The PDK used here is IHP SG13G2 with a modified .lib file: the timing, capacitance and power values were changed, while the .lef, .gds and wire RC files are unchanged. All results below are for the modified .lib, and differ from what the original PDK gives.

==> src/rtl/vga_frame_capture.sv <==
// Receive-side VGA frame grabber: rebuilds one frame of pixels from sync/blank/rgb,
// writes it to a linear frame memory port, and checks line/frame timing.
module vga_frame_capture #(
    parameter int H_ACTIVE = 640,
    parameter int V_ACTIVE = 480,
    parameter int H_TOTAL  = 800,
    parameter int ADDR_W   = 19,
    parameter int DATA_W   = 8
) (
    input  logic              clk,
    input  logic              reset,
    input  logic              pix_en,
    input  logic              h_sync,
    input  logic              v_sync,
    input  logic              blank_n,
    input  logic [DATA_W-1:0] rgb,
    input  logic              start,
    output logic              busy,
    output logic              done,
    output logic              wr_en,
    output logic [ADDR_W-1:0] wr_addr,
    output logic [DATA_W-1:0] wr_data,
    output logic [9:0]        line_count,
    output logic              err_hlen,
    output logic              err_vlen,
    output logic              err_htotal,
    output logic [1:0]        fsm_state
);

    localparam int PIX_MAX = H_ACTIVE * V_ACTIVE - 1;
    localparam int RUN_W   = $clog2(H_ACTIVE + 2) + 1;
    localparam int HT_W    = $clog2(H_TOTAL + 2) + 1;

    typedef enum logic [1:0] {IDLE, WAIT_VS, CAPTURE, FINISH} state_t;

    state_t            state, state_nxt;
    logic              accept;
    logic              prev_hs, prev_vs, prev_bl;
    logic              hs_fall, vs_fall, vs_rise, bl_fall;
    logic              in_cap, line_end;
    logic [ADDR_W-1:0] pix_cnt;
    logic              pix_full;
    logic [RUN_W-1:0]  run, run_inc, end_len;
    logic [HT_W-1:0]   hcnt;
    logic              hs_seen;

    // Edges are taken against the previous pix_en-qualified sample only.
    assign hs_fall = pix_en & prev_hs & ~h_sync;
    assign vs_fall = pix_en & prev_vs & ~v_sync;
    assign vs_rise = pix_en & ~prev_vs & v_sync;
    assign bl_fall = pix_en & prev_bl & ~blank_n;

    assign in_cap    = (state == CAPTURE);
    assign fsm_state = state;

    assign run_inc = (run == {RUN_W{1'b1}}) ? run : run + 1'b1;
    // A v_sync cut while blank_n is still high ends the line including this sample.
    assign line_end = in_cap & (bl_fall | (vs_fall & blank_n));
    assign end_len  = bl_fall ? run : run_inc;

    always_comb begin
        state_nxt = state;
        busy      = 1'b0;
        done      = 1'b0;
        accept    = 1'b0;
        case (state)
            IDLE: begin
                if (start) begin
                    accept    = 1'b1;
                    state_nxt = WAIT_VS;
                end
            end
            WAIT_VS: begin
                busy = 1'b1;
                if (vs_rise) state_nxt = CAPTURE;
            end
            CAPTURE: begin
                busy = 1'b1;
                if (vs_fall) state_nxt = FINISH;
            end
            FINISH: begin
                done      = 1'b1;
                state_nxt = IDLE;
            end
            default: state_nxt = IDLE;
        endcase
    end

    always_ff @(posedge clk) begin
        if (reset) begin
            state      <= IDLE;
            prev_hs    <= 1'b1;
            prev_vs    <= 1'b1;
            prev_bl    <= 1'b1;
            wr_en      <= 1'b0;
            wr_addr    <= '0;
            wr_data    <= '0;
            line_count <= '0;
            err_hlen   <= 1'b0;
            err_vlen   <= 1'b0;
            err_htotal <= 1'b0;
            pix_cnt    <= '0;
            pix_full   <= 1'b0;
            run        <= '0;
            hcnt       <= '0;
            hs_seen    <= 1'b0;
        end else begin
            state <= state_nxt;
            wr_en <= 1'b0;

            if (pix_en) begin
                prev_hs <= h_sync;
                prev_vs <= v_sync;
                prev_bl <= blank_n;
                if (hs_fall)
                    hcnt <= HT_W'(1);
                else if (hcnt != {HT_W{1'b1}})
                    hcnt <= hcnt + 1'b1;
            end

            if (accept) begin
                line_count <= '0;
                err_hlen   <= 1'b0;
                err_vlen   <= 1'b0;
                err_htotal <= 1'b0;
                pix_cnt    <= '0;
                pix_full   <= 1'b0;
                run        <= '0;
                hs_seen    <= 1'b0;
            end else if (in_cap && pix_en) begin
                // Writes stop once the last frame address has been used.
                if (blank_n && !pix_full) begin
                    wr_en   <= 1'b1;
                    wr_addr <= pix_cnt;
                    wr_data <= rgb;
                    if (pix_cnt == ADDR_W'(PIX_MAX))
                        pix_full <= 1'b1;
                    else
                        pix_cnt <= pix_cnt + 1'b1;
                end

                if (line_end) begin
                    if (line_count != 10'h3FF) line_count <= line_count + 1'b1;
                    if (end_len != RUN_W'(H_ACTIVE)) err_hlen <= 1'b1;
                    run <= '0;
                end else if (blank_n) begin
                    run <= run_inc;
                end else begin
                    run <= '0;
                end

                // The first falling edge in a capture only opens the first period.
                if (hs_fall) begin
                    hs_seen <= 1'b1;
                    if (hs_seen && hcnt != HT_W'(H_TOTAL)) err_htotal <= 1'b1;
                end
            end

            if (state == FINISH)
                err_vlen <= (line_count != 10'(V_ACTIVE));
        end
    end

endmodule

==> config.mk <==
export PLATFORM = ihp-sg13g2
export DESIGN_NAME = vga_frame_capture
export DESIGN_NICKNAME = d
export VERILOG_FILES = /design/src/rtl/vga_frame_capture.sv
export SDC_FILE = /design/constraint.sdc
export NUM_CORES = 1
export LEC_CHECK = 0
export BUFFER_PORTS_ARGS = -buffer_cell sg13g2_buf_2
export CAP_MARGIN = 20
export CORE_AREA = 18 18 157 160
export CTS_CLUSTER_SIZE = 5
export DETAILED_ROUTE_END_ITERATION = 16
export DIE_AREA = 0 0 175 178
export GPL_ROUTABILITY_DRIVEN = 0
export GPL_TIMING_DRIVEN = 0
export HOLD_SLACK_MARGIN = 0.15
export LIB_FILES = /design/modified/sg13g2_stdcell_typ_1p20V_25C.lib
export SYNTH_ARGS = -nofsm -noshare
export SYNTH_HDL_FRONTEND = slang
export SYNTH_SLANG_ARGS = --single-unit
==> constraint.sdc <==
create_clock -name clk -period 3.06 [get_ports clk]
set_input_delay 0.306 -clock clk [delete_from_list [all_inputs] [get_ports clk]]
set_output_delay 0.306 -clock clk [all_outputs]
set_load 0.005 [all_outputs]
==> ihp-sg13g2_excerpts/config.mk <==
# Excerpt of ihp-sg13g2/config.mk
# A value set with ?= is a default, which the design's own settings replace.
export DONT_USE_CELLS += \
sg13g2_lgcp_1 \
sg13g2_sighold \
sg13g2_slgcp_1 \
sg13g2_dfrbp_2
export IO_PLACER_V ?= Metal2
export IO_PLACER_H ?= Metal3
export CORE_MARGIN ?= 17.5
export PLACE_DENSITY ?= 0.65
export MIN_ROUTING_LAYER    ?= Metal2
export MAX_ROUTING_LAYER    ?= Metal5
==> ihp-sg13g2_excerpts/tech.lef <==
# Excerpt of ihp-sg13g2/lef/sg13g2_tech.lef
LAYER Metal2
  TYPE ROUTING ;
  DIRECTION VERTICAL ;
  PITCH 0.48 ;
  WIDTH 0.20 ;
END Metal2
LAYER Metal3
  TYPE ROUTING ;
  DIRECTION HORIZONTAL ;
  PITCH 0.42 ;
  WIDTH 0.20 ;
END Metal3
LAYER Metal4
  TYPE ROUTING ;
  DIRECTION VERTICAL ;
  PITCH 0.48 ;
  WIDTH 0.20 ;
END Metal4
LAYER Metal5
  TYPE ROUTING ;
  DIRECTION HORIZONTAL ;
  PITCH 0.42 ;
  WIDTH 0.20 ;
END Metal5
# Excerpt of ihp-sg13g2/lef/sg13g2_stdcell.lef
SITE CoreSite
  CLASS CORE ;
  SIZE 0.48 BY 3.78 ;
END CoreSite
==> ihp-sg13g2_excerpts/setRC.tcl <==
# Excerpt of ihp-sg13g2/setRC.tcl
# kohm/um and pF/um, for estimates until the routed wires are extracted.
set_layer_rc -layer Metal2 -resistance 2.53519E-03 -capacitance 1.69121E-04
set_layer_rc -layer Metal3 -resistance 1.54329E-03 -capacitance 1.82832E-04
set_layer_rc -layer Metal4 -resistance 6.31424E-04 -capacitance 1.66454E-04
set_layer_rc -layer Metal5 -resistance 6.84051E-04 -capacitance 8.57431E-05
set_wire_rc -signal -resistance 2.07259E-03 -capacitance 1.73072E-04
set_wire_rc -clock -resistance 2.48603E-03 -capacitance 1.44812E-04
==> ihp-sg13g2_excerpts/modified/cells.lib <==
/* Modified .lib (not the original IHP SG13G2 values) */
/* An excerpt, not the whole library; the values are the modified ones that the flow read. It holds,
   for a selection of cell families, the type with the most total area after synthesis of run 1. It
   also covers part of the worst setup path after synthesis of run 1. Delay tables are given for
   some arcs of that path, cut to the rows and columns near its slews and loads. The other tables
   are samples, cut to their first index points. Other cells, attributes and tables are omitted. */
/* /design/modified/sg13g2_stdcell_typ_1p20V_25C.lib (modified) */
library (sg13g2_stdcell_typ_1p20V_25C) {
  delay_model : table_lookup;
  capacitive_load_unit (1,pf);
  leakage_power_unit : "1pW";
  time_unit : "1ns";
  voltage_unit : "1V";
  nom_voltage : 1.2;
  power_lut_template (POWER_7x7ds1) {
    variable_1 : input_transition_time;
    variable_2 : total_output_net_capacitance;
  }
  lu_table_template (TIMING_DELAY_7x7ds1) {
    variable_1 : input_net_transition;
    variable_2 : total_output_net_capacitance;
  }
  power_lut_template (passive_POWER_7x1ds1) {
    variable_1 : input_transition_time;
  }
  cell (sg13g2_a21oi_1) {
    area : 9.072;
    cell_leakage_power : 135.083;
    pin (Y) {
      direction : "output";
      function : "!((A1*A2)+B1)";
      max_capacitance : 0.3;
      timing () {
        related_pin : "A2";
        timing_sense : negative_unate;
        timing_type : combinational;
        cell_fall (TIMING_DELAY_7x7ds1) {
          index_1 ("0.0186, 0.0966, 0.174");
          index_2 ("0.001, 0.0234");
          values ( \
            "0.0682132, 0.215659", \
            "0.113139, 0.273909", \
            "0.142671, 0.32436" \
          );
        }
      }
      internal_power () {
        related_pin : "B1";
        rise_power (POWER_7x7ds1) {
          index_1 ("0.0186, 0.0966, 0.174");
          index_2 ("0.001, 0.0234, 0.039");
          values ( \
            "0.00224888, 0.00269757, 0.00265618", \
            "0.00218927, 0.00244801, 0.00249617", \
            "0.00234369, 0.00237125, 0.00243092" \
          );
        }
      }
    }
    pin (A1) {
      direction : "input";
      capacitance : 0.0020796;
    }
    pin (A2) {
      direction : "input";
      capacitance : 0.00210415;
    }
    pin (B1) {
      direction : "input";
      capacitance : 0.00198602;
    }
  }
  cell (sg13g2_and2_1) {
    area : 9.072;
    cell_leakage_power : 324.76;
    pin (X) {
      direction : "output";
      function : "(A*B)";
      max_capacitance : 0.3;
      timing () {
        related_pin : "B";
        timing_sense : positive_unate;
        timing_type : combinational;
        cell_rise (TIMING_DELAY_7x7ds1) {
          index_1 ("0.0966, 0.174");
          index_2 ("0.001, 0.0234");
          values ( \
            "0.0956751, 0.161129", \
            "0.115488, 0.182069" \
          );
        }
      }
    }
    pin (A) {
      direction : "input";
      capacitance : 0.00172894;
    }
    pin (B) {
      direction : "input";
      capacitance : 0.00172456;
    }
  }
  cell (sg13g2_and3_1) {
    area : 12.7008;
    pin (X) {
      direction : "output";
      function : "(A*B*C)";
      max_capacitance : 0.3;
      timing () {
        related_pin : "B";
        timing_sense : positive_unate;
        timing_type : combinational;
        cell_rise (TIMING_DELAY_7x7ds1) {
          index_1 ("0.0186, 0.0966, 0.174");
          index_2 ("0.001, 0.0234");
          values ( \
            "0.0931585, 0.164098", \
            "0.121994, 0.193611", \
            "0.143403, 0.216584" \
          );
        }
      }
    }
    pin (A) {
      direction : "input";
      capacitance : 0.00172429;
    }
    pin (B) {
      direction : "input";
      capacitance : 0.0017098;
    }
    pin (C) {
      direction : "input";
      capacitance : 0.00171529;
    }
  }
  cell (sg13g2_buf_2) {
    area : 9.072;
    cell_leakage_power : 290.472;
    pin (X) {
      direction : "output";
      function : "A";
      max_capacitance : 0.6;
    }
    pin (A) {
      direction : "input";
      capacitance : 0.00235733;
    }
  }
  cell (sg13g2_buf_8) {
    area : 23.5872;
    pin (X) {
      direction : "output";
      function : "A";
      max_capacitance : 2.4;
      timing () {
        related_pin : "A";
        timing_sense : positive_unate;
        timing_type : combinational;
        cell_rise (TIMING_DELAY_7x7ds1) {
          index_1 ("0.0186, 0.0966, 0.174");
          index_2 ("0.001, 0.1872, 0.312");
          values ( \
            "0.0525182, 0.120988, 0.162223", \
            "0.0880578, 0.157633, 0.198728", \
            "0.111179, 0.182601, 0.223607" \
          );
        }
      }
    }
    pin (A) {
      direction : "input";
      capacitance : 0.0077092;
    }
  }
  cell (sg13g2_dfrbpq_1) {
    area : 48.9888;
    cell_leakage_power : 1184.4;
    pin (Q) {
      direction : "output";
      function : "IQ";
      max_capacitance : 0.3;
      timing () {
        related_pin : "CLK";
        timing_sense : non_unate;
        timing_type : rising_edge;
        cell_rise (TIMING_DELAY_7x7ds1) {
          index_1 ("0.0186, 0.0966");
          index_2 ("0.001, 0.0234");
          values ( \
            "0.264167, 0.37443", \
            "0.327662, 0.438896" \
          );
        }
      }
    }
    pin (CLK) {
      direction : "input";
      capacitance : 0.00271429;
      internal_power () {
        rise_power (passive_POWER_7x1ds1) {
          index_1 ("0.0186, 0.0966");
          values ( \
            "0.015576, 0.0150313" \
          );
        }
      }
    }
    pin (D) {
      direction : "input";
      capacitance : 0.00139123;
    }
    pin (RESET_B) {
      direction : "input";
      capacitance : 0.00498493;
    }
    ff (IQ,IQN) {
      clear : "RESET_B'";
      clocked_on : "CLK";
      next_state : "D";
    }
  }
  cell (sg13g2_inv_1) {
    area : 5.4432;
    cell_leakage_power : 160.028;
    pin (Y) {
      direction : "output";
      function : "!(A)";
      max_capacitance : 0.3;
      timing () {
        related_pin : "A";
        timing_sense : negative_unate;
        timing_type : combinational;
        cell_rise (TIMING_DELAY_7x7ds1) {
          index_1 ("0.0186, 0.0966, 0.174");
          index_2 ("0.001, 0.0234");
          values ( \
            "0.0207703, 0.0857459", \
            "0.0402317, 0.128653", \
            "0.0499539, 0.16264" \
          );
        }
      }
    }
    pin (A) {
      direction : "input";
      capacitance : 0.00194987;
    }
  }
  cell (sg13g2_mux2_1) {
    area : 18.144;
    cell_leakage_power : 391.679;
    pin (X) {
      direction : "output";
      function : "(!S*A0)+(S*A1)";
      max_capacitance : 0.3;
      timing () {
        related_pin : "A0";
        timing_sense : positive_unate;
        timing_type : combinational;
        cell_rise (TIMING_DELAY_7x7ds1) {
          index_1 ("0.0186, 0.0966");
          index_2 ("0.001, 0.0234, 0.039");
          values ( \
            "0.102647, 0.1944, 0.252074", \
            "0.148788, 0.240974, 0.298773" \
          );
        }
      }
    }
    pin (A0) {
      direction : "input";
      capacitance : 0.00186297;
    }
    pin (A1) {
      direction : "input";
      capacitance : 0.00193269;
    }
    pin (S) {
      direction : "input";
      capacitance : 0.00338371;
    }
  }
  cell (sg13g2_nand2_1) {
    area : 7.2576;
    cell_leakage_power : 174.678;
    pin (Y) {
      direction : "output";
      function : "!(A*B)";
      max_capacitance : 0.3;
      timing () {
        related_pin : "A";
        timing_sense : negative_unate;
        timing_type : combinational;
        cell_rise (TIMING_DELAY_7x7ds1) {
          index_1 ("0.0186, 0.0966, 0.174");
          index_2 ("0.001, 0.0234, 0.039");
          values ( \
            "0.0209006, 0.0799115, 0.119688", \
            "0.0402092, 0.119152, 0.160348", \
            "0.049845, 0.150243, 0.196359" \
          );
        }
      }
      internal_power () {
        related_pin : "B";
        rise_power (POWER_7x7ds1) {
          index_1 ("0.0186, 0.0966");
          index_2 ("0.001, 0.0234, 0.039");
          values ( \
            "0.00285804, 0.00307421, 0.00303805", \
            "0.00263453, 0.00287476, 0.00288238" \
          );
        }
      }
    }
    pin (A) {
      direction : "input";
      capacitance : 0.00230874;
    }
    pin (B) {
      direction : "input";
      capacitance : 0.0023825;
    }
  }
  cell (sg13g2_nor2_1) {
    area : 7.2576;
    cell_leakage_power : 107.801;
    pin (Y) {
      direction : "output";
      function : "!(A+B)";
      max_capacitance : 0.3;
    }
    pin (A) {
      direction : "input";
      capacitance : 0.00200685;
    }
    pin (B) {
      direction : "input";
      capacitance : 0.00192658;
    }
  }
  cell (sg13g2_nor2b_1) {
    area : 9.072;
    pin (Y) {
      direction : "output";
      function : "!(A+!B_N)";
      max_capacitance : 0.3;
      timing () {
        related_pin : "B_N";
        timing_sense : positive_unate;
        timing_type : combinational;
        cell_rise (TIMING_DELAY_7x7ds1) {
          index_1 ("0.0966, 0.174");
          index_2 ("0.001, 0.0234");
          values ( \
            "0.179229, 0.402874", \
            "0.215881, 0.439834" \
          );
        }
      }
    }
    pin (A) {
      direction : "input";
      capacitance : 0.0019295;
    }
    pin (B_N) {
      direction : "input";
      capacitance : 0.00149551;
    }
  }
  cell (sg13g2_nor3_1) {
    area : 9.072;
    pin (Y) {
      direction : "output";
      function : "!(A+B+C)";
      max_capacitance : 0.3;
      timing () {
        related_pin : "B";
        timing_sense : negative_unate;
        timing_type : combinational;
        cell_rise (TIMING_DELAY_7x7ds1) {
          index_1 ("0.0966, 0.174, 0.3294");
          index_2 ("0.001, 0.0234");
          values ( \
            "0.164021, 0.50812", \
            "0.191119, 0.552726", \
            "0.22685, 0.637884" \
          );
        }
      }
    }
    pin (A) {
      direction : "input";
      capacitance : 0.00198725;
    }
    pin (B) {
      direction : "input";
      capacitance : 0.00199469;
    }
    pin (C) {
      direction : "input";
      capacitance : 0.00191318;
    }
  }
  cell (sg13g2_o21ai_1) {
    area : 9.072;
    cell_leakage_power : 155.767;
    pin (Y) {
      direction : "output";
      function : "!((A1+A2)*B1)";
      max_capacitance : 0.3;
      timing () {
        related_pin : "A1";
        timing_sense : negative_unate;
        timing_type : combinational;
        cell_rise (TIMING_DELAY_7x7ds1) {
          index_1 ("0.0186, 0.0966, 0.174");
          index_2 ("0.001, 0.0234");
          values ( \
            "0.116304, 0.389111", \
            "0.165906, 0.445496", \
            "0.198158, 0.493751" \
          );
        }
      }
    }
    pin (A1) {
      direction : "input";
      capacitance : 0.00310183;
    }
    pin (A2) {
      direction : "input";
      capacitance : 0.00307335;
    }
    pin (B1) {
      direction : "input";
      capacitance : 0.00295286;
    }
  }
  cell (sg13g2_or3_1) {
    area : 12.7008;
    cell_leakage_power : 285.3;
    pin (X) {
      direction : "output";
      function : "(A+B+C)";
      max_capacitance : 0.3;
      timing () {
        related_pin : "A";
        timing_sense : positive_unate;
        timing_type : combinational;
        cell_rise (TIMING_DELAY_7x7ds1) {
          index_1 ("0.0186, 0.0966, 0.174");
          index_2 ("0.001, 0.0234, 0.039");
          values ( \
            "0.0645564, 0.132197, 0.175907", \
            "0.105442, 0.173477, 0.217147", \
            "0.133239, 0.202366, 0.245998" \
          );
        }
      }
    }
    pin (A) {
      direction : "input";
      capacitance : 0.00241263;
    }
    pin (B) {
      direction : "input";
      capacitance : 0.0023507;
    }
    pin (C) {
      direction : "input";
      capacitance : 0.00223486;
    }
  }
  cell (sg13g2_tiehi) {
    area : 7.2576;
    cell_leakage_power : 66.776;
    pin (L_HI) {
      direction : "output";
      function : "1";
    }
  }
  cell (sg13g2_xor2_1) {
    area : 14.5152;
    cell_leakage_power : 334.519;
    pin (X) {
      direction : "output";
      function : "(A^B)";
      max_capacitance : 0.3;
      timing () {
        related_pin : "A";
        timing_sense : non_unate;
        timing_type : combinational;
        cell_rise (TIMING_DELAY_7x7ds1) {
          index_1 ("0.0186, 0.0966, 0.174");
          index_2 ("0.001, 0.0234");
          values ( \
            "0.0552026, 0.179227", \
            "0.0820992, 0.210341", \
            "0.098559, 0.236532" \
          );
        }
      }
    }
    pin (A) {
      direction : "input";
      capacitance : 0.0042515;
    }
    pin (B) {
      direction : "input";
      capacitance : 0.00380035;
    }
  }
}
Results with the modified .lib:
# Cells and area after synthesis of run 1, for the excerpt's cell types
# cell_type n total_area_um2
set synth_cells_by_type {}
lappend synth_cells_by_type {dfrbpq_1 89 4360.0}
lappend synth_cells_by_type {nand2_1 82 595.1}
lappend synth_cells_by_type {a21oi_1 61 553.4}
lappend synth_cells_by_type {nor2_1 40 290.3}
lappend synth_cells_by_type {o21ai_1 32 290.3}
lappend synth_cells_by_type {xor2_1 11 159.7}
lappend synth_cells_by_type {nor3_1 17 154.2}
lappend synth_cells_by_type {buf_2 16 145.2}
lappend synth_cells_by_type {and2_1 15 136.1}
lappend synth_cells_by_type {buf_8 5 117.9}
lappend synth_cells_by_type {inv_1 20 108.9}
lappend synth_cells_by_type {mux2_1 6 108.9}
lappend synth_cells_by_type {or3_1 8 101.6}
lappend synth_cells_by_type {and3_1 5 63.5}
lappend synth_cells_by_type {nor2b_1 5 45.4}
lappend synth_cells_by_type {tiehi 1 7.3}
lappend synth_cells_by_type {{other types (18)} 114 1222.8}
lappend synth_cells_by_type {total 527 8460.5}

# Cell delays on the worst setup path before layout of run 1
# No wires, ideal clock.
dict set report synth_path_start {
  path_kind {reg2reg}
  launch_clock_arrival_ns 0.0000
}
# cell_type pins edges in_slew_ns output_load_pF cell_delay_ns out_arrival_ns
set synth_path_arcs {}
lappend synth_path_arcs {dfrbpq_1 CLK->Q rise->rise 0.0000 0.0190 0.3374 0.3374}
lappend synth_path_arcs {nor2b_1 B_N->Y rise->rise 0.1456 0.0063 0.2550 0.5924}
lappend synth_path_arcs {and2_1 B->X rise->rise 0.1212 0.0078 0.1220 0.7144}
lappend synth_path_arcs {buf_8 A->X rise->rise 0.0443 0.0234 0.0725 0.7869}
lappend synth_path_arcs {and3_1 B->X rise->rise 0.0247 0.0100 0.1239 0.9108}
lappend synth_path_arcs {buf_8 A->X rise->rise 0.0554 0.0271 0.0790 0.9898}
lappend synth_path_arcs {a21oi_1 A2->Y rise->fall 0.0269 0.0020 0.0796 1.0694}
lappend synth_path_arcs {nor3_1 B->Y fall->rise 0.1087 0.0014 0.1742 1.2436}
dict set report synth_path_end {
  t_arrival_ns 1.2436
  t_required_ns 2.8127
  slack_ns 1.5692
}

Results with the modified .lib:
==> results by group, run 1 <==
CTS
  – Clock tree from TritonCTS: done
  – Total clock buffers created by CTS: 17
  – Clk sink count: just under 90
  – Clock Root Buffer: buf_8
  – Hold buffers post-CTS: 0
  – Maximum clock path buffer count: 2
  – PostCTS Resize Cnt: 0
  – Clock insertion delay at the later pin of the skew report: about 0.26 ns
  – Number of setup buffers added after CTS: 0
  – Number of levels in the clock H-tree: 4
  – Reg clk slew, reported paths: approximately 0.030 ns

Worst hold path
  – Worst hold path startpoint: rgb[7]
  – Worst hold path endpoint: wr_data[7]$_SDFFE_PP0P_
  – Hold/Removal Path Class: in2reg
  – Hold path depth: 3

Global routing
  – Number of antenna violations at the first check in global routing: 0
  – Congestion Overflow GR: 0
  – Maximum number of pins on one net before global-route repair: 17
  – Global Route Usage Sum: 7.22%
  – Global-route wire length before repair: approximately 26 mm
  – Vias in the first global route: a little over 4,000

Placement
  – Post-detailed-placement half-perimeter wirelength: between 10 and 15 mm
  – Post-Place Cells: 696
  – Setup Slack @ Placement: roughly 0.8 ns
  – Port Buffer Count: 57

STA
  – Slew headroom: slightly above 80%
  – Min Hold Slack: between 0.2 and 0.3 ns
  – Actual slew at the worst max-slew pin: between 0.4 and 0.5 ns
  – Worst path setup slack after routing: about 0.82 ns
  – Post-Route Skew: 0.0102 ns
  – Fmax achieved: 446 MHz
  – Pins over their fanout limit: 1
  – Setup Total Neg Slack: 0 ns
  – Final number of max-transition violations: 0
  – Count of final setup violators: 0
  – Final worst-path cycle share: about three quarters
  – Hold violation count in the final report: 0
  – Final critical delay including setup and external delays: about 2.2 ns
  – RSZ-0062 raised after global routing: false

Floorplan
  – I/O pin cnt: 60
  – Chip Width: approximately 180 um
  – Cell row count: 37
  – Die ar.: approximately 31,000 sq um
  – Die Y: between 150 and 200 um
  – Well Taps: 0
  – Starting utilization of the core area: between 40% and 50%
  – Placeable core area: between 15,000 and 20,000 sq um

Route
  – Overall routed net length: ~16 mm
  – DRC errors left: 0
  – Drt first pass iters: 4
  – Detail-routed via count per cell: 5.54
  – Metal4 wire len: 326 um
  – Routed length on Metal3: slightly above 7 mm
  – Count of antenna-violating nets left after detailed routing: 0
  – Number of DRC violations after detailed-routing iteration 0: approximately 160
  – WL/cell: between 20 and 25 um
  – Via Count: 3,991
  – Wire length on Metal2: about 8.3 mm

Critical path
  – Reg2reg end: wr_addr[10]$_SDFFE_PP0P_
  – Arr. time, crit path: 2.25 ns
  – Cell at the slowest stage of the critical path: dfrbpq_1
  – Top delay family on crit path: buffers and inverters
  – Crit path required time: between 3 and 4 ns
  – Startpoint Class: flip-flop
  – Category of the critical setup timing path: reg2reg
  – Reg-to-reg slack, setup: between 0.8 and 0.9 ns
  – Worst Setup End Kind: flip-flop
  – Critical path cell sequence: nand3b_1 > buf_4 > buf_1 > nor3_2 > buf_4 > buf_1 > buf_2 > buf_1 > buf_2 > buf_1 > nand2_1 > a21oi_1
  – Cell count of the worst reg-to-reg path: 12
  – Max FO, Critical Path: 8
  – Crit Reg-Reg Startpoint: fsm_state[1]$_SDFFE_PP0P_
  – Delay of the slowest cell on the worst path: 0.39 ns
  – Most frequent cell on the critical path: buf_1
  – Crit path buf inv count: 8

Yosys
  – Area share of the leading cell type in the synthesized netlist: between 50% and 60%
  – Top cell types by occurrence after synthesis: 89 x dfrbpq_1, 82 x nand2_1, 61 x a21oi_1
  – Netlist area before placement: between 8000 and 9000 sq um
  – Share of the yosys chip area belonging to registers: ~50%
  – Cell type contributing the most total cell area after synthesis: dfrbpq_1
  – Top FF cell, synth: dfrbpq_1
  – Warning count from the yosys run: 1
  – Distinct cell type count after synthesis: 34
  – Synthesized netlist cell count: 527
  – Biggest area contributors in the synthesized netlist: dfrbpq_1 52%, nand2_1 7.0%, a21oi_1 6.5%
  – Library cell with the highest instance count after synthesis: dfrbpq_1
  – Number of synthesized register bits: a little under 90
  – Mean post-synth cell area: 16.1 sq um

Finish
  – Diode insertion count for antenna repair: 0
  – Area overhead of the layout relative to synthesis: 25.3%
  – Final cell utilization of the core: a little over half
  – Number of cells in the finished layout apart from fillers: between 700 and 800
  – Fraction of final layout cells with drive strength greater than 1: ~16%
  – Number of nets in the finished design: 730

Power
  – Portion of total power attributed to combinational logic: ~2%
  – Total leakage power: 782 nW
  – Clock power share: between 40% and 50%
  – Total power density per cell area: ~390 nW/um^2
  – Max rail drop VDD: between 0.004 and 0.005 V
  – Design internal power: around 0.0038 W
  – Switching Power: approximately 0.00039 W
  – Part of the power in registers: between 50% and 60%
  – Switching share of power: 9.25%

Run status
  – Violations in the final reports: fanout limit
  – Result of the run: finished, violations left

Run
  – Count of maximum capacitance violations: 0
sequential cells by signal, indices dropped and copies added, names as in the netlist:
signal      cells
wr_data         8
pix_full        1
hs_seen         1
wr_addr        19
err_hlen        1
prev_bl         1
fsm_state       2
prev_vs         1
run            11
line_count     10
wr_en           1
err_htotal      1
hcnt           11
prev_hs         1
err_vlen        1
pix_cnt        19
metrics by stage:
step,area (sq um),total power (W)
finish,10600,0.00418
global route,10600,0.00426
CTS,10600,0.00421
detailed placement,9790,0.00233
global placement,9620,0.00232
floorplan,9100,0.00230
worst max path at each step:
stage	end	cells past startpoint	from	slack [ns]
6_report	wr_addr[10]$_SDFFE_PP0P_	12	fsm_state[1]$_SDFFE_PP0P_	0.82
5_1_grt	wr_addr[16]$_SDFFE_PP0P_	12	fsm_state[1]$_SDFFE_PP0P_	0.56
4_1_cts	wr_addr[10]$_SDFFE_PP0P_	12	fsm_state[1]$_SDFFE_PP0P_	0.78
3_5_place_dp	wr_addr[16]$_SDFFE_PP0P_	12	fsm_state[1]$_SDFFE_PP0P_	0.80
3_3_place_gp	pix_cnt[3]$_SDFFE_PP0P_	7	pix_cnt[18]$_SDFFE_PP0P_	1.37
2_1_floorplan	run[9]$_SDFFE_PP0P_	7	fsm_state[1]$_SDFFE_PP0P_	1.57
final cells by class:
type | count | area [sq um]
fill | 1106 | 8800
sequential | 89 | 4360
multi-input combinational | 373 | 3530
clock buffer | 24 | 813
timing repair buffer | 81 | 691
tie | 89 | 646
buffer | 44 | 459
inverter | 20 | 109
logic make-up (layout without fill, tap and decap cells):
group	count (synthesis)	count (layout)	share of synthesized area, %
other	1	89	0.0858
flip-flops	89	89	51.5
multiplexers	6	6	1.29
XOR/XNOR	15	15	2.57
AND/OR/NAND/NOR	253	253	26.9
buffers and inverters	64	169	6.71
AO/OA/AOI/OAI	99	99	10.9
power by group through the flow:
stage	clock (W)	combinational, W	sequential (W)
2_1_floorplan	0	0.0000484	0.00225
3_5_place_dp	0	0.0000827	0.00225
4_1_cts	0.00189	0.0000829	0.00223
5_1_grt	0.00194	0.0000949	0.00223
3_3_place_gp	0	0.0000740	0.00225
6_report	0.00187	0.0000835	0.00223
layout by cell type (no fill, tap or decap), drive strengths merged, types with 13 or more instances in the layout:
cell,n
buf,149
dfrbpq,89
tiehi,89
nand2,82
a21oi,63
nor2,41
o21ai,32
nand3,29
nor3,22
inv,20
and2,15
nand4,13
worst min-delay path: stages:
cell	delay, ns
buf_2	0.05
nand2_1	0.02
a21oi_1	0.07
per-layer routing:
layer / vias up / track usage (%) / share of wire [%]
Metal5: - / 0 / 0
Metal4: 0 / 0 / 2.1
Metal3: 57 / 11.6 / 45
Metal2: 1775 / 18.1 / 53
Metal1: 2159 / - / -
(Power assumes the default switching activity.)
==> run 2: changes to the inputs <==
Clock period 3.06 ns to 2.3 ns, I/O delays scaled along.
Results with the modified .lib:
==> run 2 against run 1 <==
Effect of this change: the flow still finishes with violations (fanout limit); sequential share of layout area about the same; flip-flop and latch count stayed put; core utilization up 0.065 points; via count is 0.68% higher; fmax up 6.3%; largest cell class unchanged.
==> results by group, run 2 (synthesis results as in run 1) <==
STA
  – Hold violation count in the final report: 0 (unchanged)
  – Setup Total Neg Slack: 0 ns (unchanged)
  – Post-Route Skew: 0.00293 ns (was 0.0102 ns)
  – Fmax achieved: 474 MHz (was 446 MHz)
  – Pins over their fanout limit: 1 (unchanged)
  – RSZ-0062 raised after global routing: false (unchanged)
  – Final number of max-transition violations: 0 (unchanged)
  – Actual slew at the worst max-slew pin: 0.430 ns (was 0.443 ns)
  – Slew headroom: 82.8% (was 82.3%)
  – Final critical delay including setup and external delays: 2.11 ns (was 2.24 ns)
  – Count of final setup violators: 0 (unchanged)
  – Worst path setup slack after routing: 0.191 ns (was 0.818 ns)
  – Final worst-path cycle share: 91.7% (was 73.3%)

Critical path
  – Cell count of the worst reg-to-reg path: 13 (was 12)
  – Worst Setup End Kind: flip-flop (unchanged)
  – Arr. time, crit path: 2.12 ns (was 2.25 ns)
  – Startpoint Class: flip-flop (unchanged)
  – Crit path required time: 2.31 ns (was 3.07 ns)
  – Reg-to-reg slack, setup: 0.19 ns (was 0.82 ns)
  – Critical path cell sequence: buf_8 > nand3b_1 > buf_4 > buf_2 > nor3_2 > buf_4 > buf_2 > buf_2 > buf_1 > buf_2 > buf_1 > nand2_1 > a21oi_1 (was nand3b_1 > buf_4 > buf_1 > nor3_2 > buf_4 > buf_1 > buf_2 > buf_1 > buf_2 > buf_1 > nand2_1 > a21oi_1)
  – Crit Reg-Reg Startpoint: fsm_state[0]$_SDFFE_PP0P_ (was fsm_state[1]$_SDFFE_PP0P_)
  – Delay of the slowest cell on the worst path: 0.31 ns (was 0.39 ns)
  – Reg2reg end: wr_addr[10]$_SDFFE_PP0P_ (unchanged)
  – Max FO, Critical Path: 8 (unchanged)
  – Top delay family on crit path: buffers and inverters (unchanged)
  – Category of the critical setup timing path: reg2reg (unchanged)
  – Crit path buf inv count: 9 (was 8)
  – Most frequent cell on the critical path: buf_2 (was buf_1)
  – Cell at the slowest stage of the critical path: dfrbpq_1 (unchanged)

Worst hold path
  – Worst hold path startpoint: rgb[7] (unchanged)
  – Hold/Removal Path Class: in2reg (unchanged)
  – Hold path depth: 3 (unchanged)
  – Worst hold path endpoint: wr_data[7]$_SDFFE_PP0P_ (unchanged)

Power
  – Max rail drop VDD: 0.00637 V (was 0.00478 V)
  – Switching share of power: 9.22% (was 9.25%)
  – Portion of total power attributed to combinational logic: 2.0% (about the same)
  – Switching Power: 0.000513 W (was 0.000387 W)
  – Total leakage power: 781 nW (was 782 nW)
  – Design internal power: 0.00505 W (was 0.00380 W)
  – Part of the power in registers: 53.4% (was 53.3%)
  – Clock power share: 44.6% (was 44.7%)
  – Total power density per cell area: 524 nW/um^2 (was 395 nW/um^2)

CTS
  – Number of levels in the clock H-tree: 4 (unchanged)
  – Total clock buffers created by CTS: 17 (unchanged)
  – Reg clk slew, reported paths: 0.03 ns (about the same)
  – Clock insertion delay at the later pin of the skew report: 0.26 ns (about the same)
  – Clk sink count: 89 (unchanged)
  – Clock Root Buffer: buf_8 (unchanged)
  – Hold buffers post-CTS: 0 (unchanged)
  – Clock tree from TritonCTS: done (unchanged)
  – Maximum clock path buffer count: 2 (unchanged)

Run status
  – Violations in the final reports: fanout limit (unchanged)
  – Result of the run: finished, violations left (unchanged)

Route
  – Overall routed net length: 15.8 mm (about the same)
  – Count of antenna-violating nets left after detailed routing: 0 (unchanged)
  – WL/cell: 22.0 um (was 21.9 um)
  – DRC errors left: 0 (unchanged)
  – Via Count: 4,018 (was 3,991)
  – Detail-routed via count per cell: 5.57 (was 5.54)
  – Number of DRC violations after detailed-routing iteration 0: 165 (was 157)
  – Drt first pass iters: 4 (unchanged)

Finish
  – Number of filler instances in the final layout: 1,109 (was 1,106)
  – Most common cell after layout, fill and taps aside: tiehi
  – Diode insertion count for antenna repair: 0 (unchanged)
  – Largest registers: pix_cnt: 19 flops, wr_addr: 19 flops (unchanged)
  – Fraction of final layout cells with drive strength greater than 1: 16.4% (was 16.0%)
  – Area overhead of the layout relative to synthesis: 25.5% (was 25.3%)
  – Area of the multi-input gates: 3530 sq um (unchanged)
  – Number of nets in the finished design: 731 (was 730)
  – Top library cells by usage in the layout, fill and taps aside: 89 x tiehi, 88 x dfrbpq_1, 82 x nand2_1, 82 x buf_2, 61 x a21oi_1 (was 89 x dfrbpq_1, 89 x tiehi, 82 x nand2_1, 80 x buf_2, 61 x a21oi_1)
  – Footprint of the flip-flops and latches: 4360 sq um (about the same)

Floorplan
  – Die ar.: 31,200 sq um (unchanged)
  – Cell row count: 37 (unchanged)
  – Placeable core area: 19,400 sq um (unchanged)
  – Chip Width: 175 um (unchanged)
  – I/O pin cnt: 60 (unchanged)
  – Starting utilization of the core area: 43.6% (unchanged)
  – Well Taps: 0 (unchanged)
  – Die Y: 178 um (unchanged)

Global routing
  – Global Route Usage Sum: 7.22% (unchanged)
  – Number of antenna violations at the first check in global routing: 0 (unchanged)
  – Vias in the first global route: 4,101 (unchanged)
  – Maximum number of pins on one net before global-route repair: 17 (unchanged)
  – Congestion Overflow GR: 0 (unchanged)
  – Global-route wire length before repair: 25.9 mm (unchanged)

Placement
  – Post-detailed-placement half-perimeter wirelength: 12.4 mm (unchanged)
  – Port Buffer Count: 57 (unchanged)
  – Setup Slack @ Placement: 0.0442 ns (was 0.804 ns)

Run
  – Count of maximum capacitance violations: 0 (unchanged)
run 2: changes by cell type in the layout (fill, tap and decap cells not counted), sizes merged:
cell	previous run	this run
buf	149	150
run 2: power groups by stage:
stage               Sequential [W]  Clock, W  Combinational, W
floorplan                  0.00299         0         0.0000643
global route               0.00297   0.00258          0.000127
detailed placement         0.00299         0          0.000110
global placement           0.00299         0         0.0000985
CTS                        0.00297   0.00252          0.000110
finish                     0.00297   0.00248          0.000112
run 2: layout make-up:
| type | count | area share, % |
|---|---|---|
| Clock buffer | 24 | 7.66 |
| Inverter | 20 | 1.03 |
| Sequential cell | 89 | 41.1 |
| Tie cell | 89 | 6.08 |
| Buffer | 44 | 4.32 |
| Timing Repair Buffer | 82 | 6.61 |
| Multi-Input combinational cell | 373 | 33.2 |
run 2: worst max-delay path by stage:
stage / start / to / cells past startpoint
after floorplan: fsm_state[1]$_SDFFE_PP0P_ / run[9]$_SDFFE_PP0P_ / 7
after global placement: pix_cnt[18]$_SDFFE_PP0P_ / pix_cnt[3]$_SDFFE_PP0P_ / 7
after detailed placement: fsm_state[1]$_SDFFE_PP0P_ / wr_addr[16]$_SDFFE_PP0P_ / 12
after CTS: fsm_state[1]$_SDFFE_PP0P_ / wr_addr[10]$_SDFFE_PP0P_ / 12
after global routing: fsm_state[0]$_SDFFE_PP0P_ / wr_addr[16]$_SDFFE_PP0P_ / 13
final: fsm_state[0]$_SDFFE_PP0P_ / wr_addr[10]$_SDFFE_PP0P_ / 13
run 2: per-stage QoR:
| step | utilization [%] | power, W | hold slack [ns] | instances | area (sq um) |
|---|---|---|---|---|---|
| final | 54.7 | 0.00556 | 0.192 | 721 | 10600 |
| after CTS | 54.7 | 0.00560 | 0.172 | 720 | 10600 |
| after detailed placement | 50.5 | 0.00310 | 0.459 | 696 | 9790 |
| after floorplan | - | 0.00306 | 0.361 | 615 | 9100 |
| after global routing | 54.7 | 0.00567 | 0.178 | 721 | 10600 |
| after global placement | 49.6 | 0.00309 | 0.441 | 672 | 9620 |
run 2: worst reg2reg max path, stage by stage (launching register included):
cell	delay, ns
dfrbpq_1	0.31
buf_8	0.09
nand3b_1	0.09
buf_4	0.09
buf_2	0.12
nor3_2	0.20
buf_4	0.14
buf_2	0.12
buf_2	0.10
buf_1	0.14
buf_2	0.13
buf_1	0.13
nand2_1	0.07
a21oi_1	0.13
run 2: metal layers:
layer,track usage [%],up-vias,wire length (um)
Metal1,-,2157,-
Metal2,18.1,1796,8430
Metal3,11.6,65,7120
Metal4,0,0,284
Metal5,0,-,0
run 2: repair_timing:
item / CTS / global route
setup endpoints to repair: 0 / 14
setup buffers: 0 / 1
gates resized for setup: 0 / 3
==> run 3: changes to the inputs <==
Settings changed: ABC_AREA set to 1, CORE_AREA 18 18 157 160 to 18 18 154 157, DIE_AREA 0 0 175 178 to 0 0 172 175, PLACE_DENSITY set to 0.7.
Clock period 2.3 ns to 2 ns, I/O delays scaled along.
Results with the modified .lib:
==> run 3 against run 2 <==
Effect of this change: the run still ends with fanout limit unresolved; sequential share of layout area shrank 1.3 points; critical path type unchanged; non-clock buffer count shrank 16; clock skew grew 0.0031 ns; worst hold slack gained 0.023 ns; combinational power grew 60%; fmax grew 19%; worst setup slack gained 0.042 ns; critical path depth grew 1; highest routed layer unchanged; power shrank 5.2%; design area grew 3.2%; sequential power grew 15%.
==> results by group, run 3 <==
Placement
  – Post-detailed-placement half-perimeter wirelength: 13.2 mm (was 12.4 mm)
  – Placement-stage cell area: 10,300 sq um (was 9790 sq um)
  – Port Buffer Count: 59 (was 57)
  – Post-Place Cells: 831 (was 696)

Floorplan
  – Chip Width: 172 um (was 175 um)
  – Well Taps: 0 (unchanged)
  – Starting utilization of the core area: 48.9% (was 43.6%)
  – Die Y: 175 um (was 178 um)
  – Placeable core area: 18,400 sq um (was 19,400 sq um)
  – Cell row count: 36 (was 37)
  – Die ar.: 30,100 sq um (was 31,200 sq um)
  – I/O pin cnt: 60 (unchanged)

Route
  – Number of DRC violations after detailed-routing iteration 0: 234 (was 165)
  – Via Count: 4,333 (was 4,018)
  – Detail-routed via count per cell: 5.00 (was 5.57)
  – Count of antenna-violating nets left after detailed routing: 0 (unchanged)
  – Overall routed net length: 16.4 mm (was 15.8 mm)
  – WL/cell: 18.9 um (was 22.0 um)
  – Drt first pass iters: 4 (unchanged)
  – DRC errors left: 0 (unchanged)

CTS
  – Clock tree from TritonCTS: done (unchanged)
  – Number of levels in the clock H-tree: 4 (unchanged)
  – Total clock buffers created by CTS: 17 (unchanged)
  – Clk sink count: 89 (unchanged)
  – Reg clk slew, reported paths: 0.03 ns (about the same)
  – Clock Root Buffer: buf_4 (was buf_8)
  – Number of setup buffers added after CTS: 0 (unchanged)
  – Maximum clock path buffer count: 2 (unchanged)
  – Clock insertion delay at the later pin of the skew report: 0.31 ns (was 0.26 ns)

Run status
  – Result of the run: finished, violations left (unchanged)
  – Violations in the final reports: fanout limit (unchanged)

Power
  – Max rail drop VDD: 0.00740 V (was 0.00637 V)
  – Total power density per cell area: 481 nW/um^2 (was 524 nW/um^2)
  – Total Power Consumption: 0.00527 W (was 0.00556 W)
  – Total leakage power: 708 nW (was 781 nW)

Critical path
  – Top delay family on crit path: buffers and inverters (unchanged)
  – Most frequent cell on the critical path: inv_2 (was buf_2)
  – Category of the critical setup timing path: reg2reg (unchanged)
  – Cell at the slowest stage of the critical path: dfrbpq_2 (was dfrbpq_1)
  – Arr. time, crit path: 1.88 ns (was 2.12 ns)
  – Startpoint Class: flip-flop (unchanged)
  – Critical path cell sequence: inv_2 > nand2_2 > inv_2 > nand2_2 > inv_2 > nand2_1 > buf_4 > inv_4 > buf_2 > buf_1 > buf_2 > buf_1 > a21o_1 > inv_1 (was buf_8 > nand3b_1 > buf_4 > buf_2 > nor3_2 > buf_4 > buf_2 > buf_2 > buf_1 > buf_2 > buf_1 > nand2_1 > a21oi_1)
  – Worst Setup End Kind: flip-flop (unchanged)
  – Crit path buf inv count: 10 (was 9)
  – Delay of the slowest cell on the worst path: 0.35 ns (was 0.31 ns)
  – Max FO, Critical Path: 8 (unchanged)
  – Crit path required time: 2.12 ns (was 2.31 ns)

Finish
  – Diode insertion count for antenna repair: 0 (unchanged)
  – Number of cells in the finished layout apart from fillers: 866 (was 721)
  – Most common cell after layout, fill and taps aside: nand2_1 (was tiehi)
  – Number of filler instances in the final layout: 1,040 (was 1,109)
  – Non-Filler Cell Area, Final: 11,000 sq um (was 10,600 sq um)
  – Largest registers: pix_cnt: 19 flops, wr_addr: 19 flops (unchanged)
  – Area overhead of the layout relative to synthesis: 21.6% (was 25.5%)
  – Fraction of final layout cells with drive strength greater than 1: 15.2% (was 16.4%)
  – Top library cells by usage in the layout, fill and taps aside: 153 x nand2_1, 152 x inv_1, 89 x tiehi, 87 x dfrbpq_1, 84 x nand3_1 (was 89 x tiehi, 88 x dfrbpq_1, 82 x nand2_1, 82 x buf_2, 61 x a21oi_1)
  – Number of nets in the finished design: 876 (was 731)

STA
  – Count of final setup violators: 0 (unchanged)
  – Slew headroom: 91.9% (was 82.8%)
  – Actual slew at the worst max-slew pin: 0.203 ns (was 0.430 ns)
  – Final worst-path cycle share: 88.3% (was 91.7%)
  – Final critical delay including setup and external delays: 1.77 ns (was 2.11 ns)
  – Post-Route Skew: 0.00605 ns (was 0.00293 ns)
  – Setup Total Neg Slack: 0 ns (unchanged)
  – Pins over their fanout limit: 1 (unchanged)
  – Hold violation count in the final report: 0 (unchanged)
  – Fmax achieved: 566 MHz (was 474 MHz)
  – RSZ-0062 raised after global routing: false (unchanged)
  – Final number of max-transition violations: 0 (unchanged)

Global routing
  – Global-route wire length before repair: 27.1 mm (was 25.9 mm)
  – Congestion Overflow GR: 0 (unchanged)
  – Global Route Usage Sum: 7.83% (was 7.22%)
  – Vias in the first global route: 4,361 (was 4,101)
  – Number of antenna violations at the first check in global routing: 0 (unchanged)
  – Maximum number of pins on one net before global-route repair: 17 (unchanged)

Yosys
  – Share of the yosys chip area belonging to registers: 48.4% (was 51.5%)
  – Area share of the leading cell type in the synthesized netlist: 48.4% (was 51.5%)
  – Biggest area contributors in the synthesized netlist: dfrbpq_1 48%, nand2_1 12%, inv_1 9.2% (was dfrbpq_1 52%, nand2_1 7.0%, a21oi_1 6.5%)
  – Distinct cell type count after synthesis: 23 (was 34)
  – Cell type contributing the most total cell area after synthesis: dfrbpq_1 (unchanged)
  – Mean post-synth cell area: 13.5 sq um (was 16.1 sq um)
  – Top FF cell, synth: dfrbpq_1 (unchanged)
  – Warning count from the yosys run: 1 (unchanged)
  – Netlist area before placement: 9010 sq um (was 8460 sq um)
  – Top cell types by occurrence after synthesis: 153 x nand2_1, 152 x inv_1, 89 x dfrbpq_1 (was 89 x dfrbpq_1, 82 x nand2_1, 61 x a21oi_1)
  – Library cell with the highest instance count after synthesis: nand2_1 (was dfrbpq_1)
  – Synthesized netlist cell count: 665 (was 527)
  – Number of synthesized register bits: 89 (unchanged)

Run
  – Count of maximum capacitance violations: 0 (unchanged)

Worst hold path
  – Hold/Removal Path Class: in2reg (unchanged)
[run 3: final timing paths]
check,slack (ns),start,cells past startpoint,end
max,0.23,fsm_state[0]$_SDFFE_PP0P_,14,wr_addr[15]$_SDFFE_PP0P_
max reg2reg,0.23,fsm_state[0]$_SDFFE_PP0P_,14,wr_addr[15]$_SDFFE_PP0P_
min reg2reg,0.46,prev_hs$_SDFFE_PP1P_,2,prev_hs$_SDFFE_PP1P_
min,0.21,reset,4,fsm_state[0]$_SDFFE_PP0P_
[run 3: layer usage]
layer | wire (um) | track usage, % | part of all wire (%) | vias to the layer above
Metal5 | 0 | 0 | 0 | -
Metal4 | 544 | 0.0589 | 3.3 | 0
Metal3 | 6550 | 11.6 | 40 | 82
Metal2 | 9290 | 20.5 | 57 | 1846
Metal1 | - | - | - | 2405
[run 3: timing repair]
item | 4_1_cts | 5_1_grt
hold endpoints to repair | 10 | 1
gates resized for setup | 0 | 2
setup endpoints to repair | 0 | 3
hold buffers | 10 | 1
[run 3: logic make-up (layout without fill, tap and decap cells)]
logic type             count (synthesis)  count (layout)  share of synthesized area [%]
AO/OA/AOI/OAI                         45              45                           5.09
XOR/XNOR                              14              14                           2.26
buffers and inverters                194             307                           13.7
flip-flops                            89              89                           48.4
other                                  1              89                         0.0805
AND/OR/NAND/NOR                      322             322                           30.5
[run 3: cell type report]
| cell class | count | area (sq um) | area share (%) |
|---|---|---|---|
| plain buffers | 21 | 243 | 2.22 |
| clock buffers | 24 | 455 | 4.15 |
| inverters | 173 | 991 | 9.04 |
| multi-input cells | 381 | 3410 | 31.1 |
| flip-flops and latches | 89 | 4360 | 39.8 |
| tie cells | 89 | 646 | 5.89 |
| repair buffers | 89 | 853 | 7.78 |
[run 3: worst register-to-register path: stages (launching register included)]
cell	delay, ns
dfrbpq_2	0.35
inv_2	0.05
nand2_2	0.05
inv_2	0.07
nand2_2	0.07
inv_2	0.04
nand2_1	0.04
buf_4	0.09
inv_4	0.04
buf_2	0.09
buf_1	0.16
buf_2	0.12
buf_1	0.14
a21o_1	0.22
inv_1	0.04
[run 3: stage by stage]
step	util, %	hold WS, ns	setup WS, ns
after floorplan	-	0.346	0.664
after global placement	55.3	0.427	0.474
after detailed placement	56.0	0.435	0.168
after CTS	59.4	0.153	0.145
after global routing	59.5	0.210	0.0374
final	59.5	0.215	0.233
[run 3: power by group]
part | switching (W) | internal (W) | total, W
clock network | 0.000435 | 0.00124 | 0.00168
logic | 0.0000797 | 0.0000988 | 0.000179
registers | 0.00000589 | 0.00341 | 0.00342
total | 0.000520 | 0.00475 | 0.00527
